## config.mk

```make
export PLATFORM = asap7
export DESIGN_NAME = keypad_scanner_flat
export DESIGN_NICKNAME = d
export VERILOG_FILES = /design/src/rtl/keypad_pkg.sv /design/src/rtl/keypad_scanner_if.sv /design/src/rtl/keypad_debounce.sv /design/src/rtl/keypad_scanner.sv /design/src/flat_wrapper.sv
export SDC_FILE = /design/constraint.sdc
export NUM_CORES = 1
export LEC_CHECK = 0
export BUFFER_PORTS_ARGS = -buffer_cell BUFx2_ASAP7_75t_R
export CORE_ASPECT_RATIO = 0.75
export CORE_UTILIZATION = 67
export CORNER = WC
export DETAILED_ROUTE_END_ITERATION = 12
export GPL_TIMING_DRIVEN = 0
export PLACE_DENSITY = 0.94
export SKIP_LAST_GASP = 1
export SYNTH_ARGS = -nofsm -noshare
export SYNTH_HDL_FRONTEND = slang
export SYNTH_SLANG_ARGS = --single-unit
```

## constraint.sdc

```tcl
# times in ps, capacitances in fF
create_clock -name clk -period 980 [get_ports clk]
set_clock_uncertainty 20 [all_clocks]
set_input_delay 245 -clock clk [delete_from_list [all_inputs] [get_ports clk]]
set_output_delay 245 -clock clk [all_outputs]
set_load 1 [all_outputs]
```

## src/rtl/keypad_pkg.sv

```systemverilog
`default_nettype none
// ============================================================================
// Module      : keypad_pkg
// Description : Shared definitions for the 4x4 keypad scanner and the
//               downstream code-entry decoder: matrix geometry, scan-state
//               encoding, onehot key constants and a multi-key helper.
// Revision    : 1.0 - initial release
// ============================================================================
package keypad_pkg;

    localparam int KEY_ROWS = 4;
    localparam int KEY_COLS = 4;
    localparam int KEY_BITS = KEY_ROWS * KEY_COLS;

    // One state per driven column.
    typedef enum logic [1:0] {
        COL0 = 2'd0,
        COL1 = 2'd1,
        COL2 = 2'd2,
        COL3 = 2'd3
    } scan_state_e;

    // Onehot key codes, bit index = row*4 + col.
    // Physical layout:  row0: 1 2 3 SET
    //                   row1: 4 5 6 RESET
    //                   row2: 7 8 9 LOCK
    //                   row3: CLEAR 0 ENTER (spare)
    localparam logic [15:0] KEY_1     = 16'h0001;
    localparam logic [15:0] KEY_2     = 16'h0002;
    localparam logic [15:0] KEY_3     = 16'h0004;
    localparam logic [15:0] KEY_SET   = 16'h0008;
    localparam logic [15:0] KEY_4     = 16'h0010;
    localparam logic [15:0] KEY_5     = 16'h0020;
    localparam logic [15:0] KEY_6     = 16'h0040;
    localparam logic [15:0] KEY_RESET = 16'h0080;
    localparam logic [15:0] KEY_7     = 16'h0100;
    localparam logic [15:0] KEY_8     = 16'h0200;
    localparam logic [15:0] KEY_9     = 16'h0400;
    localparam logic [15:0] KEY_LOCK  = 16'h0800;
    localparam logic [15:0] KEY_CLEAR = 16'h1000;
    localparam logic [15:0] KEY_0     = 16'h2000;
    localparam logic [15:0] KEY_ENTER = 16'h4000;

    // True when two or more bits are set (clearing the lowest set bit
    // leaves something behind).
    function automatic logic multi_key(input logic [KEY_BITS-1:0] v);
        return (v & (v - KEY_BITS'(1))) != '0;
    endfunction

endpackage
`default_nettype wire

```

## src/rtl/keypad_scanner_if.sv

```systemverilog
`default_nettype none
// ============================================================================
// Module      : keypad_scanner_if
// Description : Keypad matrix pins plus the debounced key outputs.
//   row_in    : keypad rows, active low (driven by the keypad side)
//   col_out   : column drive, active low, one bit low at a time
//   onehot    : debounced key vector, bit = row*4 + col, 0 = no key
//   key_valid : |onehot
//   key_press : one-cycle pulse on a new nonzero commit
//   master = scanner, slave = keypad / downstream consumer
// Revision    : 1.0 - initial release
// ============================================================================
interface keypad_scanner_if;
    import keypad_pkg::*;

    logic [KEY_ROWS-1:0] row_in;
    logic [KEY_COLS-1:0] col_out;
    logic [KEY_BITS-1:0] onehot;
    logic                key_valid;
    logic                key_press;

    modport master (
        input  row_in,
        output col_out,
        output onehot,
        output key_valid,
        output key_press
    );

    modport slave (
        output row_in,
        input  col_out,
        input  onehot,
        input  key_valid,
        input  key_press
    );

endinterface
`default_nettype wire

```

## src/rtl/keypad_debounce.sv

```systemverilog
`default_nettype none
// ============================================================================
// Module      : keypad_debounce
// Description : Whole-frame debouncer. Counts consecutive identical frames
//               and commits a frame to onehot once it has been seen
//               DEBOUNCE_SCANS times in a row, rejecting multi-key frames.
//   clk, rst_n : clock, asynchronous active-low reset
//   frame_end  : one-cycle strobe, frame is complete this cycle
//   frame      : full 16-bit pressed snapshot
//   onehot     : committed key vector
//   key_valid  : |onehot
//   key_press  : one-cycle pulse when onehot takes a new nonzero value
// Revision    : 1.0 - initial release
// ============================================================================
module keypad_debounce
    import keypad_pkg::*;
#(
    parameter int DEBOUNCE_SCANS = 5
) (
    input  logic                clk,
    input  logic                rst_n,
    input  logic                frame_end,
    input  logic [KEY_BITS-1:0] frame,
    output logic [KEY_BITS-1:0] onehot,
    output logic                key_valid,
    output logic                key_press
);

    localparam int              CNT_W        = $clog2(DEBOUNCE_SCANS + 1);
    localparam logic [CNT_W-1:0] c_CNT_MAX    = CNT_W'(DEBOUNCE_SCANS);
    localparam logic [CNT_W-1:0] c_CNT_COMMIT = CNT_W'(DEBOUNCE_SCANS - 1);

    logic [KEY_BITS-1:0] r_prev;
    logic [CNT_W-1:0]    r_cnt;
    logic [KEY_BITS-1:0] r_onehot;
    logic                r_valid;
    logic                r_press;

    logic w_match;
    logic w_commit;
    logic w_accept;

    assign w_match  = (frame == r_prev);
    // Commit fires only on the step into saturation, so a held key
    // commits exactly once.
    assign w_commit = frame_end && w_match && (r_cnt == c_CNT_COMMIT);
    // Multi-key (ghost) frames consume the commit but leave onehot alone.
    assign w_accept = w_commit && !multi_key(frame);

    always_ff @(posedge clk or negedge rst_n) begin
        if (!rst_n) begin
            r_prev   <= '0;
            r_cnt    <= '0;
            r_onehot <= '0;
            r_valid  <= 1'b0;
            r_press  <= 1'b0;
        end else begin
            r_press <= 1'b0;
            if (frame_end) begin
                r_prev <= frame;
                if (w_match) begin
                    r_cnt <= (r_cnt == c_CNT_MAX) ? c_CNT_MAX : r_cnt + CNT_W'(1);
                end else begin
                    r_cnt <= CNT_W'(1);
                end
            end
            if (w_accept) begin
                r_onehot <= frame;
                r_valid  <= |frame;
                r_press  <= (frame != '0) && (frame != r_onehot);
            end
        end
    end

    assign onehot    = r_onehot;
    assign key_valid = r_valid;
    assign key_press = r_press;

endmodule
`default_nettype wire

```

## src/rtl/keypad_scanner.sv

```systemverilog
`default_nettype none
// ============================================================================
// Module      : keypad_scanner
// Description : 4x4 passive matrix keypad scanner. Drives one column low at
//               a time for SCAN_DIV cycles, samples the synchronized rows at
//               the last cycle of each column, assembles a 16-bit frame and
//               hands it to the debouncer at the end of COL3.
//   clk   : system clock
//   rst_n : asynchronous active-low reset
//   kp    : keypad_scanner_if.master (row_in, col_out, onehot, key_valid,
//           key_press)
// Revision    : 1.0 - initial release
// ============================================================================
module keypad_scanner
    import keypad_pkg::*;
#(
    parameter int SCAN_DIV       = 50000,
    parameter int DEBOUNCE_SCANS = 5
) (
    input  logic              clk,
    input  logic              rst_n,
    keypad_scanner_if.master  kp
);

    localparam int               DIV_W      = $clog2(SCAN_DIV);
    localparam logic [DIV_W-1:0] c_DIV_LAST = DIV_W'(SCAN_DIV - 1);

    localparam logic [1:0] c_ST_COL0 = COL0;
    localparam logic [1:0] c_ST_COL1 = COL1;
    localparam logic [1:0] c_ST_COL2 = COL2;
    localparam logic [1:0] c_ST_COL3 = COL3;

    logic [KEY_ROWS-1:0] r_row_meta;
    logic [KEY_ROWS-1:0] r_row_s;
    logic [DIV_W-1:0]    r_div;
    logic [1:0]          r_state;
    logic [KEY_COLS-1:0] r_col;
    logic [KEY_BITS-1:0] r_acc;

    logic [KEY_ROWS-1:0] w_pressed;
    logic                w_sample;
    logic                w_frame_end;
    logic [1:0]          w_state_next;
    logic [KEY_BITS-1:0] w_acc_next;

    // Two-flop synchronizer; rows idle high, so reset to all ones.
    always_ff @(posedge clk or negedge rst_n) begin
        if (!rst_n) begin
            r_row_meta <= '1;
            r_row_s    <= '1;
        end else begin
            r_row_meta <= kp.row_in;
            r_row_s    <= r_row_meta;
        end
    end

    assign w_pressed   = ~r_row_s;
    // Sampling on the last divider cycle leaves the column settle time plus
    // the synchronizer latency behind us.
    assign w_sample    = (r_div == c_DIV_LAST);
    assign w_frame_end = w_sample && (r_state == c_ST_COL3);

    always_comb begin
        w_state_next = c_ST_COL0;
        case (r_state)
            c_ST_COL0: w_state_next = c_ST_COL1;
            c_ST_COL1: w_state_next = c_ST_COL2;
            c_ST_COL2: w_state_next = c_ST_COL3;
            c_ST_COL3: w_state_next = c_ST_COL0;
            default:   w_state_next = c_ST_COL0;
        endcase
    end

    // Accumulator with the current column's rows merged in. At frame end
    // this is the complete frame including the COL3 bits of this cycle.
    always_comb begin
        w_acc_next = r_acc;
        for (int r = 0; r < KEY_ROWS; r++) begin
            for (int c = 0; c < KEY_COLS; c++) begin
                if (r_state == 2'(c)) begin
                    w_acc_next[r*KEY_COLS + c] = w_pressed[r];
                end
            end
        end
    end

    always_ff @(posedge clk or negedge rst_n) begin
        if (!rst_n) begin
            r_div   <= '0;
            r_state <= c_ST_COL0;
            r_col   <= 4'b1110;
            r_acc   <= '0;
        end else if (w_sample) begin
            r_div   <= '0;
            r_state <= w_state_next;
            // Column drive is registered so it never glitches between states.
            r_col   <= ~(4'b0001 << w_state_next);
            r_acc   <= w_acc_next;
        end else begin
            r_div   <= r_div + DIV_W'(1);
        end
    end

    keypad_debounce #(
        .DEBOUNCE_SCANS (DEBOUNCE_SCANS)
    ) u_debounce (
        .clk       (clk),
        .rst_n     (rst_n),
        .frame_end (w_frame_end),
        .frame     (w_acc_next),
        .onehot    (kp.onehot),
        .key_valid (kp.key_valid),
        .key_press (kp.key_press)
    );

    assign kp.col_out = r_col;

endmodule
`default_nettype wire
```

## src/flat_wrapper.sv

```systemverilog
// flat-port wrapper written by rule: the top's interface ports become plain ports
module keypad_scanner_flat import keypad_pkg::*;
#(
    parameter int SCAN_DIV       = 50000,
    parameter int DEBOUNCE_SCANS = 5
)
  (clk, rst_n, kp_row_in, kp_col_out, kp_onehot, kp_key_valid, kp_key_press);
  keypad_scanner_if kp_i ();
  input  logic clk;
  input  logic rst_n;
  input wire logic [$bits(kp_i.row_in)-1:0] kp_row_in;
  output wire logic [$bits(kp_i.col_out)-1:0] kp_col_out;
  output wire logic [$bits(kp_i.onehot)-1:0] kp_onehot;
  output wire logic [$bits(kp_i.key_valid)-1:0] kp_key_valid;
  output wire logic [$bits(kp_i.key_press)-1:0] kp_key_press;
  assign kp_i.row_in = kp_row_in;
  assign kp_col_out = kp_i.col_out;
  assign kp_onehot = kp_i.onehot;
  assign kp_key_valid = kp_i.key_valid;
  assign kp_key_press = kp_i.key_press;
  keypad_scanner #(.SCAN_DIV(SCAN_DIV), .DEBOUNCE_SCANS(DEBOUNCE_SCANS)) u_core (.clk(clk), .rst_n(rst_n), .kp(kp_i));
endmodule
```

==> results of run 1 <==
## layout by cell type (no fill, tap or decap), types with 2 or more instances in the layout
cell	instances
DFFASRHQNx1	83
TIEHIx1	83
INVx1	60
NAND2x1	43
OA21x2	43
BUFx2	42
AO21x1	32
AOI21x1	22
AND4x1	20
AND3x1	19
OR3x1	17
XNOR2x2	17
AND2x2	16
NOR2x1	15
AO32x1	11
OR4x1	10
OAI21x1	10
BUFx4	10
OR2x2	9
XOR2x2	9
OA211x2	9
AO22x1	7
OR5x1	6
BUFx6f	6
BUFx3	4
AOI221x1	4
AO31x2	4
BUFx12f	3
OAI22x1	3
AND5x1	3
INVx6	2
BUFx4f	2
NAND2x2	2
AO221x1	2
AOI211x1	2
BUFx8	2
INVx4	2
INVx3	2
BUFx16f	2
## metrics by stage
stage	setup slack (ps)	area, µm²	std cells	utilization (%)
2_1_floorplan	334	79.3	604	-
3_3_place_gp	280	83.1	697	76.5
3_5_place_dp	273	83.8	699	77.1
4_1_cts	268	85.5	715	78.7
5_1_grt	238	85.5	715	78.7
6_report	252	85.5	715	78.7
## state kept, by name, indices dropped and copies added (netlist names)
signal                       flops
u_core.u_debounce.r_cnt          3
u_core.r_state                   2
u_core.u_debounce.key_press      1
u_core.kp.col_out                4
u_core.u_debounce.onehot        16
u_core.r_acc                    16
u_core.r_div                    16
u_core.r_row_meta                4
u_core.u_debounce.r_prev        16
u_core.u_debounce.key_valid      1
u_core.r_row_s                   4
## cell type report
class	count	area, µm²	share of cell area, %
repair buffers	29	2.64	3.09
inverters	61	2.74	3.20
well taps	66	1.92	2.25
clock buffers	11	1.27	1.48
clock inverters	5	0.437	0.511
tie cells	83	3.63	4.24
plain buffers	31	3.41	3.99
multi-input cells	346	38.0	44.4
flip-flops and latches	83	31.5	36.8
## layer usage
layer	GRT usage (%)	share of wire (%)	vias up	wire (µm)
M1	-	-	1989	-
M4	5.24	18	47	295
M2	29.7	32	3034	512
M3	24.4	48	597	764
M5	2.07	1.4	8	23
M7	0	0	-	0
M6	0	0.37	0	6
## path summary, 6_finish.rpt
check	end	slack [ps]
setup / recovery	u_core.u_debounce.onehot[11]$_DFFE_PN0P_	252
hold / removal	u_core.r_row_s[0]$_DFF_PN1_	48
setup reg to reg	u_core.u_debounce.onehot[11]$_DFFE_PN0P_	252
hold reg to reg	u_core.r_row_s[0]$_DFF_PN1_	48
max in group asynchronous	u_core.kp.col_out[2]$_DFFE_PN1P_	684
min in group asynchronous	u_core.r_div[13]$_DFF_PN0_	135
## power by group through the flow
stage / clock network, mW / registers, mW / logic, mW
floorplan: 0 / 0.0469 / 0.00693
global placement: 0 / 0.0470 / 0.00928
detailed placement: 0 / 0.0470 / 0.0101
CTS: 0.0479 / 0.0455 / 0.0101
global route: 0.0501 / 0.0455 / 0.0109
finish: 0.0480 / 0.0455 / 0.0104
## kinds of logic (layout without fill, tap and decap cells)
group                    Yosys count  in the layout  share of synthesized area (%)
flip-flops                        83             83                           41.6
buffers and inverters             92            137                           8.13
other                              1             83                         0.0578
AO/OA/AOI/OAI                    155            155                           23.7
adder cells (fa/ha/maj)            1              1                          0.173
XOR/XNOR                          26             26                           5.51
AND/OR/NAND/NOR                  164            164                           20.8
==> results.toml, run 1 <==
[setup_path]
setup.worst_path.start = "u_core.r_state[0]$_DFFE_PN0P_"
crit_required_ps = 1030
arrival_ps = 778
rr_worst_depth = 10
critPathTopFamily = "simple AND/OR/NAND/NOR gates"
crit_slowest_cell = "DFFASRHQNx1"
crit_path_end_kind = "register"
crit_type = "reg2reg"
r2r-start = "u_core.r_state[0]$_DFFE_PN0P_"
startpoint_type = "register"
cp_num_buf_inv = 3
path_cells = "INVx1, BUFx3, NAND2x1, AOI21x1, OR3x1, AOI221x1, AND5x2, BUFx2, AO31x2, OA21x2"
worst-path-stages = 10
cpPeakStageDelay_ps = 137
worst-path-max-fanout = 10

[min_path]
hold_path_class = "reg2reg"
hold_depth = 1
min_from = "u_core.r_row_meta[0]$_DFF_PN1_"

[clock_network]
cts_buffers = 9
cts_max_level = 3
clock_sinks = 83
cts.clk_slew.worst_paths_ps = 39
cts_tree = "done"
cts.hold.buffers_added = 0
cts_setup_buffers = 0
cts-root-buf = "BUFx4"
cts.repair.resized = 0
cts_buffer_depth = 2
clk_latency_ps = 96

[job]
drv_cap = 0

[floorplan]
fp.dieW_um = 14.3
ios = 28
fp.coreArea_um2 = 109
dieArea_um2 = 160
start_util_pct = 69.6
rows = 33
die_h_um = 11.2

[layout]
area_growth_pct = 13.0
layout-drive-gt1-share_pct = 30.0
antenna_cells = 0
fin_nets = 650
fill_cells = 490

[power]
p_leak_nw = 1060
p_switching_uw = 34.1
finalPower_uw = 104
peakVddDrop_mv = 0.872
power_frac_clock_pct = 46.2
p_int_uw = 68.7
comb_power_share_pct = 10.0
power_density_nw_per_um2 = 1210
power_frac_seq_pct = 43.8
p_sw_share_pct = 32.8

[sta]
hold-worst-slack_ps = 47.6
final.setup.tns_ps = 0
setup_viol = 0
slew_headroom_pct = 55.0
slew_violations = 0
hold_viol = 0
period_minus_slack_ps = 728
fmax_ghz = 1.37
rsz0062_at_grt = "false"
worst_pin_slew_ps = 144
period_share_pct = 74.3

[yosys]
synth_common_cells = "DFFASRHQNx1, INVx1, NAND2x1, OA21x2, AO21x1"
ys_ff_latch = 83
avgSynthCellArea_um2 = 0.145
ys_async_sr_fraction_pct = 100
yosysSeqAreaShare_pct = 41.6
synth_top_area_share_pct = 41.6
yosys_warnings = 1
yosysTopAreaCell = "DFFASRHQNx1"
synth_area_leaders = "DFFASRHQNx1, OA21x2, NAND2x1"
synth.most_common_cell = "DFFASRHQNx1"
synth_cell_types = 45
netlist_area_um2 = 75.7
netlist_instances = 522
synth_flop_cell = "DFFASRHQNx1"

[route]
routed_via_density = 7.94
drc = 0
routed_wl_um = 1600
initialDrtViolationCount = 166
drt-pass1-iter-count = 4
wl_per_cell_um = 2.24
ant_nets = 0
vias = 5675

[global_routing]
grt_pass1_vias = 4999
grt_max_degree = 40
grt_pass1_wl_um = 2560
grt_util_all_layers_pct = 12.5
overflow = 0

[place]
gp_congestion = 0.644
port_buffers = 27
dpl.hpwl_um = 1230

[run_status]
status = "finished clean"
(Power assumes the default switching activity.)
==> run 2: changes to the inputs <==
--- a/config.mk
+++ b/config.mk
@@ -5,13 +5,14 @@
 export SDC_FILE = /design/constraint.sdc
 export NUM_CORES = 1
 export LEC_CHECK = 0
+export ABC_AREA = 1
 export BUFFER_PORTS_ARGS = -buffer_cell BUFx2_ASAP7_75t_R
 export CORE_ASPECT_RATIO = 0.75
-export CORE_UTILIZATION = 67
+export CORE_UTILIZATION = 62
 export CORNER = WC
 export DETAILED_ROUTE_END_ITERATION = 12
 export GPL_TIMING_DRIVEN = 0
-export PLACE_DENSITY = 0.94
+export PLACE_DENSITY = 0.88
 export SKIP_LAST_GASP = 1
 export SYNTH_ARGS = -nofsm -noshare
 export SYNTH_HDL_FRONTEND = slang
==> constraint.sdc (replaced) <==
# times in ps, capacitances in fF
create_clock -name clk -period 730 [get_ports clk]
set_clock_uncertainty 20 [all_clocks]
set_input_delay 182.5 -clock clk [delete_from_list [all_inputs] [get_ports clk]]
set_output_delay 182.5 -clock clk [all_outputs]
set_load 1 [all_outputs]
==> run 2 against run 1 <==
Global-route usage decreased by 0.77 points; clock power increased by 29%; non-clock buffer count increased by 12; fmax increased by 1.9%; wire length increased by 11%; count of clock-buffer cells in the layout decreased by 2; sequential power increased by 34%.
==> results.toml, run 2 <==
[run_status]
status = "finished clean"

[power]
peakVddDrop_mv = 0.866
finalPower_uw = 141
power_density_nw_per_um2 = 1440
p_leak_nw = 1130

[yosys]
yosys_warnings = 1
netlist_instances = 632
yosysSeqAreaShare_pct = 36.4
ys_async_sr_fraction_pct = 100
synth_cell_types = 36
ys_ff_latch = 83
synth_top_area_share_pct = 36.4
synth_comb_area_leader = "simple AND/OR/NAND/NOR gates"
synth_fa_ha_area_share_pct = 0.152
synth_common_cells = "INVx1, NOR2x1, DFFASRHQNx1"
synth_xor_xnor_area_share_pct = 2.04
synth_flop_cell = "DFFASRHQNx1"
netlist_area_um2 = 86.5
yosysTopAreaCell = "DFFASRHQNx1"
avgSynthCellArea_um2 = 0.137
synth_compound_gate_area_share_pct = 21.5
synth-simple-area-share_pct = 30.4
synth_area_leaders = "DFFASRHQNx1, NOR2x1, AOI21x1"

[job]
drv_cap = 0

[setup_path]
startpoint_type = "register"
crit_required_ps = 782
arrival_ps = 766
worst-path-max-fanout = 10
crit_path_end_kind = "register"
crit_type = "reg2reg"

[place]
gp_congestion = 0.600
port_buffers = 27
dpl_cell_area_um2 = 94.8
dpl.hpwl_um = 1380
dp_slack_ps = -10.9
dp.cells = 817

[clock_network]
cts.clk_slew.worst_paths_ps = 44
clock_sinks = 83
cts_buffers = 9
cts-root-buf = "BUFx4"
cts_tree = "done"
cts_max_level = 3
cts.hold.buffers_added = 0
cts_buffer_depth = 2
clk_latency_ps = 100

[sta]
slew_headroom_pct = 57.8
hold_viol = 0
worst_pin_slew_ps = 135
rsz0062_at_grt = "false"
period_share_pct = 97.9
slew_violations = 0
fmax_ghz = 1.40
period_minus_slack_ps = 714
fin_ws_ps = 15.6
setup_viol = 0

[layout]
fill_cells = 690
final_cell_mix = "INVx1, NOR2x1, DFFASRHQNx1, TIEHIx1, AOI21x1"
fin_nets = 776
area_growth_pct = 13.2
layout-drive-gt1-share_pct = 21.4
antenna_cells = 0
final_area_um2 = 97.9
stdcell_count = 848
mostFrequentLayoutCell = "INVx1"

[route]
routed_wl_um = 1780
wl_m3_um = 866
drc = 0
vias = 6015
wl_m4_um = 257
routed_via_density = 7.09
drt-m2-wl_um = 616
ant_nets = 0
wl_per_cell_um = 2.10
initialDrtViolationCount = 121
drt-pass1-iter-count = 4

[floorplan]
fp.coreArea_um2 = 136
start_util_pct = 63.6
ios = 28
die_h_um = 12.2
rows = 37
fp.dieW_um = 15.6
dieArea_um2 = 191

[global_routing]
overflow = 0
grt_pass1_vias = 5710
grt_util_all_layers_pct = 11.8
grt_max_degree = 38
grt_pass1_wl_um = 2860

[min_path]
hold_path_class = "reg2reg"
## run 2: cell count changes after synthesis, sizes merged, moves of 15 or more
cell and delta:
NOR2 +82, AOI21 +43, INV +43, OA21 -31, NAND3 +27, OAI21 +25
NOR3 +22, OR3 -15, XNOR2 -15
## run 2: cell families after synthesis
family / count (synthesis)
buffers and inverters: 131
adder cells (fa/ha/maj): 1
XOR/XNOR: 11
AND/OR/NAND/NOR: 239
other: 1
flip-flops: 83
AO/OA/AOI/OAI: 166
## run 2: final timing paths
| check | start | depth (start not counted) | slack [ps] | to |
|---|---|---|---|---|
| setup / recovery | u_core.r_state[1]$_DFFE_PN0P_ | 14 | 16 | u_core.u_debounce.onehot[7]$_DFFE_PN0P_ |
| hold / removal | u_core.r_row_meta[1]$_DFF_PN1_ | 1 | 43 | u_core.r_row_s[1]$_DFF_PN1_ |
| setup reg to reg | u_core.r_state[1]$_DFFE_PN0P_ | 14 | 16 | u_core.u_debounce.onehot[7]$_DFFE_PN0P_ |
| hold reg to reg | u_core.r_row_meta[1]$_DFF_PN1_ | 1 | 43 | u_core.r_row_s[1]$_DFF_PN1_ |
| max in group asynchronous | rst_n | 2 | 494 | u_core.r_row_meta[1]$_DFF_PN1_ |
| min in group asynchronous | rst_n | 1 | 72 | u_core.u_debounce.onehot[0]$_DFFE_PN0P_ |
## run 2: metrics by stage
| stage | hold WS (ps) | utilization [%] | TNS (ps) |
|---|---|---|---|
| floorplan | 47.2 | - | 0 |
| global placement | 47.7 | 69.3 | -0.177 |
| detailed placement | 48.9 | 69.8 | -87.1 |
| CTS | 44.5 | 71.4 | 0 |
| global route | 45.4 | 72.0 | 0 |
| finish | 43.2 | 72.0 | 0 |
## run 2: timing repair
action                     in CTS  in global routing
setup endpoints to repair      11                 13
setup buffers                   5                 11
gates resized for setup         0                  1
pin swaps                       2                  1
## run 2: power by group
group,leakage [nW],switching [mW],total [mW],internal [mW]
Clock,25.2,0.0403,0.0620,0.0217
Sequential,158,0.000146,0.0608,0.0605
Combinational,948,0.0126,0.0182,0.00469
## run 2: metal layers
layer	vias up	GRT usage (%)	part of all wire (%)
M3	446	23.4	49
M4	47	4.20	14
M6	0	0	0
M5	0	2.43	2.1
M7	-	0	0
M2	3293	27.6	35
M1	2229	-	-
## run 2: area by class of cell
cell class / instances / area [µm²] / share of cell area (%)
inverters: 104 / 4.88 / 4.99
flip-flops and latches: 83 / 31.5 / 32.1
plain buffers: 27 / 3.25 / 3.32
clock inverters: 6 / 0.816 / 0.834
well taps: 74 / 2.16 / 2.20
repair buffers: 45 / 3.89 / 3.98
tie cells: 83 / 3.63 / 3.71
multi-input cells: 417 / 46.9 / 47.9
clock buffers: 9 / 0.919 / 0.938
## run 2: critical path, cell delays in order (launching register included)
cell	delay (ps)
DFFASRHQNx1	117
BUFx12f	45
INVx6	27
BUFx3	59
OAI21x1	30
NAND2x1	58
NOR2x1	47
INVx1	28
NOR3x1	34
AOI21x1	30
NOR2x1	32
NAND2x2	39
BUFx6f	50
NOR3x1	32
NOR2x1	21
==> run 3: changes to the inputs <==
--- a/config.mk
+++ b/config.mk
@@ -8,11 +8,11 @@
 export ABC_AREA = 1
 export BUFFER_PORTS_ARGS = -buffer_cell BUFx2_ASAP7_75t_R
 export CORE_ASPECT_RATIO = 0.75
-export CORE_UTILIZATION = 62
+export CORE_UTILIZATION = 50
 export CORNER = WC
 export DETAILED_ROUTE_END_ITERATION = 12
 export GPL_TIMING_DRIVEN = 0
-export PLACE_DENSITY = 0.88
+export PLACE_DENSITY = 0.75
 export SKIP_LAST_GASP = 1
 export SYNTH_ARGS = -nofsm -noshare
 export SYNTH_HDL_FRONTEND = slang
==> run 3 against run 2 <==
Via count fell by 1.7%; sequential cell count stayed put; highest routed layer unchanged; final cell count is the same.
==> results.toml, run 3 (synthesis results as in run 2) <==
[place]
dpl.hpwl_um = 1380
port_buffers = 27
gp_congestion = 0.616
dpl_cell_area_um2 = 95.1
dp.cells = 825

[global_routing]
overflow = 0
grt_max_degree = 36
grt_pass1_wl_um = 2790
grt_util_all_layers_pct = 9.57
grt_pass1_vias = 5411

[setup_path]
crit_type = "reg2reg"
cpPeakStageDelay_ps = 118
path_cells = "BUFx12f, INVx6, BUFx3, OAI21x1, NAND2x2, NOR2x1, NAND2x1, NOR2x1, AOI21x1, NOR2x1, NAND2x2, BUFx6f, NOR3x1, NOR2x1"
arrival_ps = 760
cp_num_buf_inv = 4
crit_path_end_kind = "register"
worst-path-stages = 14
startpoint_type = "register"
critPathMostFrequentCell = "NOR2x1"
crit_required_ps = 778
rr_worst_depth = 14
critPathTopFamily = "simple AND/OR/NAND/NOR gates"
crit_slowest_cell = "DFFASRHQNx1"
worst-path-max-fanout = 10

[layout]
area_growth_pct = 12.8
antenna_cells = 0
final_cell_mix = "INVx1, NOR2x1, DFFASRHQNx1, TIEHIx1, AOI21x1"
register_area_um2 = 31.5
layout-drive-gt1-share_pct = 20.6
final_area_um2 = 97.5
stdcell_count = 848
fin_nets = 767
multi_input_area_um2 = 46.9
fill_cells = 872

[route]
drt-m2-wl_um = 711
wl_m3_um = 839
initialDrtViolationCount = 104
vias = 5913
wl_per_cell_um = 2.09
routed_wl_um = 1770
wl_m4_um = 183
routed_via_density = 6.97
drc = 0
drt-pass1-iter-count = 5
ant_nets = 0
highest_layer = "M5"

[run_status]
status = "finished clean"

[sta]
rsz0062_at_grt = "false"
slew_headroom_pct = 58.3
period_minus_slack_ps = 711
hold_viol = 0
fmax_ghz = 1.41
setup_viol = 0
worst_pin_slew_ps = 133
slew_violations = 0
hold-worst-slack_ps = 46.2
period_share_pct = 97.4

[floorplan]
ios = 28
rows = 41
dieArea_um2 = 230
fp.dieW_um = 17.2
fp.coreArea_um2 = 167
die_h_um = 13.4
start_util_pct = 51.7

[clock_network]
clk_latency_ps = 97
cts_buffer_depth = 2
cts.clk_slew.worst_paths_ps = 42
cts.hold.buffers_added = 0
clock_sinks = 83
cts-root-buf = "BUFx4"
cts_max_level = 3
cts_buffers = 9
cts_tree = "done"

[min_path]
hold_path_class = "reg2reg"
hold_depth = 1

[power]
p_leak_nw = 1120
peakVddDrop_mv = 0.877
power_density_nw_per_um2 = 1510

[job]
drv_cap = 0
[run 3: cell count changes in the layout (fill, tap and decap cells not counted), sizes merged]
| cell | previous run | this run |
|---|---|---|
| BUF | 81 | 75 |
| CKINVDC | 1 | 0 |
| INV | 109 | 108 |
[run 3: where the power goes]
part           switching, mW  internal [mW]  leakage, nW
clock                 0.0391         0.0291         30.1
sequential          0.000142         0.0606          158
combinational         0.0124        0.00459          933
total                 0.0516         0.0943         1120
[run 3: path summary, 6_finish.rpt]
path	to	slack [ps]	start
max in group asynchronous	u_core.r_row_meta[2]$_DFF_PN1_	453	rst_n
worst max register to register	u_core.u_debounce.onehot[11]$_DFFE_PN0P_	19	u_core.r_state[1]$_DFFE_PN0P_
min in group asynchronous	u_core.r_div[0]$_DFF_PN0_	71	rst_n
worst max-delay path	u_core.u_debounce.onehot[11]$_DFFE_PN0P_	19	u_core.r_state[1]$_DFFE_PN0P_
worst min-delay path	u_core.r_row_s[1]$_DFF_PN1_	46	u_core.r_row_meta[1]$_DFF_PN1_
worst min register to register	u_core.r_row_s[1]$_DFF_PN1_	46	u_core.r_row_meta[1]$_DFF_PN1_
[run 3: final cells by class]
| cell class | instances | area share [%] |
|---|---|---|
| multi-input cells | 417 | 48.1 |
| flip-flops and latches | 83 | 32.3 |
| inverters | 104 | 5.01 |
| tie cells | 83 | 3.72 |
| repair buffers | 36 | 3.33 |
| plain buffers | 27 | 3.33 |
| well taps | 82 | 2.45 |
| clock buffers | 12 | 1.41 |
| clock inverters | 4 | 0.404 |
[run 3: worst reg2reg max path: stages (launching register included)]
cell and delay (ps):
DFFASRHQNx1 118, BUFx12f 47, INVx6 30, BUFx3 63, OAI21x1 36, NAND2x2 52
NOR2x1 52, NAND2x1 39, NOR2x1 27, AOI21x1 25, NOR2x1 28, NAND2x2 41
BUFx6f 52, NOR3x1 30, NOR2x1 22
[run 3: metrics by stage]
step / TNS [ps] / util [%] / total power, mW / setup slack [ps]
2_1_floorplan: 0 / - / 0.0754 / 58.7
3_5_place_dp: -98.1 / 56.8 / 0.0800 / -13.0
3_3_place_gp: -18.3 / 56.4 / 0.0790 / -3.55
6_report: 0 / 58.3 / 0.147 / 18.8
4_1_cts: 0 / 58.1 / 0.147 / 27.4
5_1_grt: 0 / 58.3 / 0.152 / 3.85
[run 3: layer usage]
layer	vias up	GRT usage, %
M7	-	0
M3	317	18.3
M4	45	2.49
M6	0	0
M1	2213	-
M2	3338	24.0
M5	0	2.15
[run 3: what timing repair did]
action | 4_1_cts | 5_1_grt
endpoints found under the setup margin | 11 | 10
gates resized for setup | 0 | 1
pin swaps | 2 | 0
setup buffers | 5 | 2
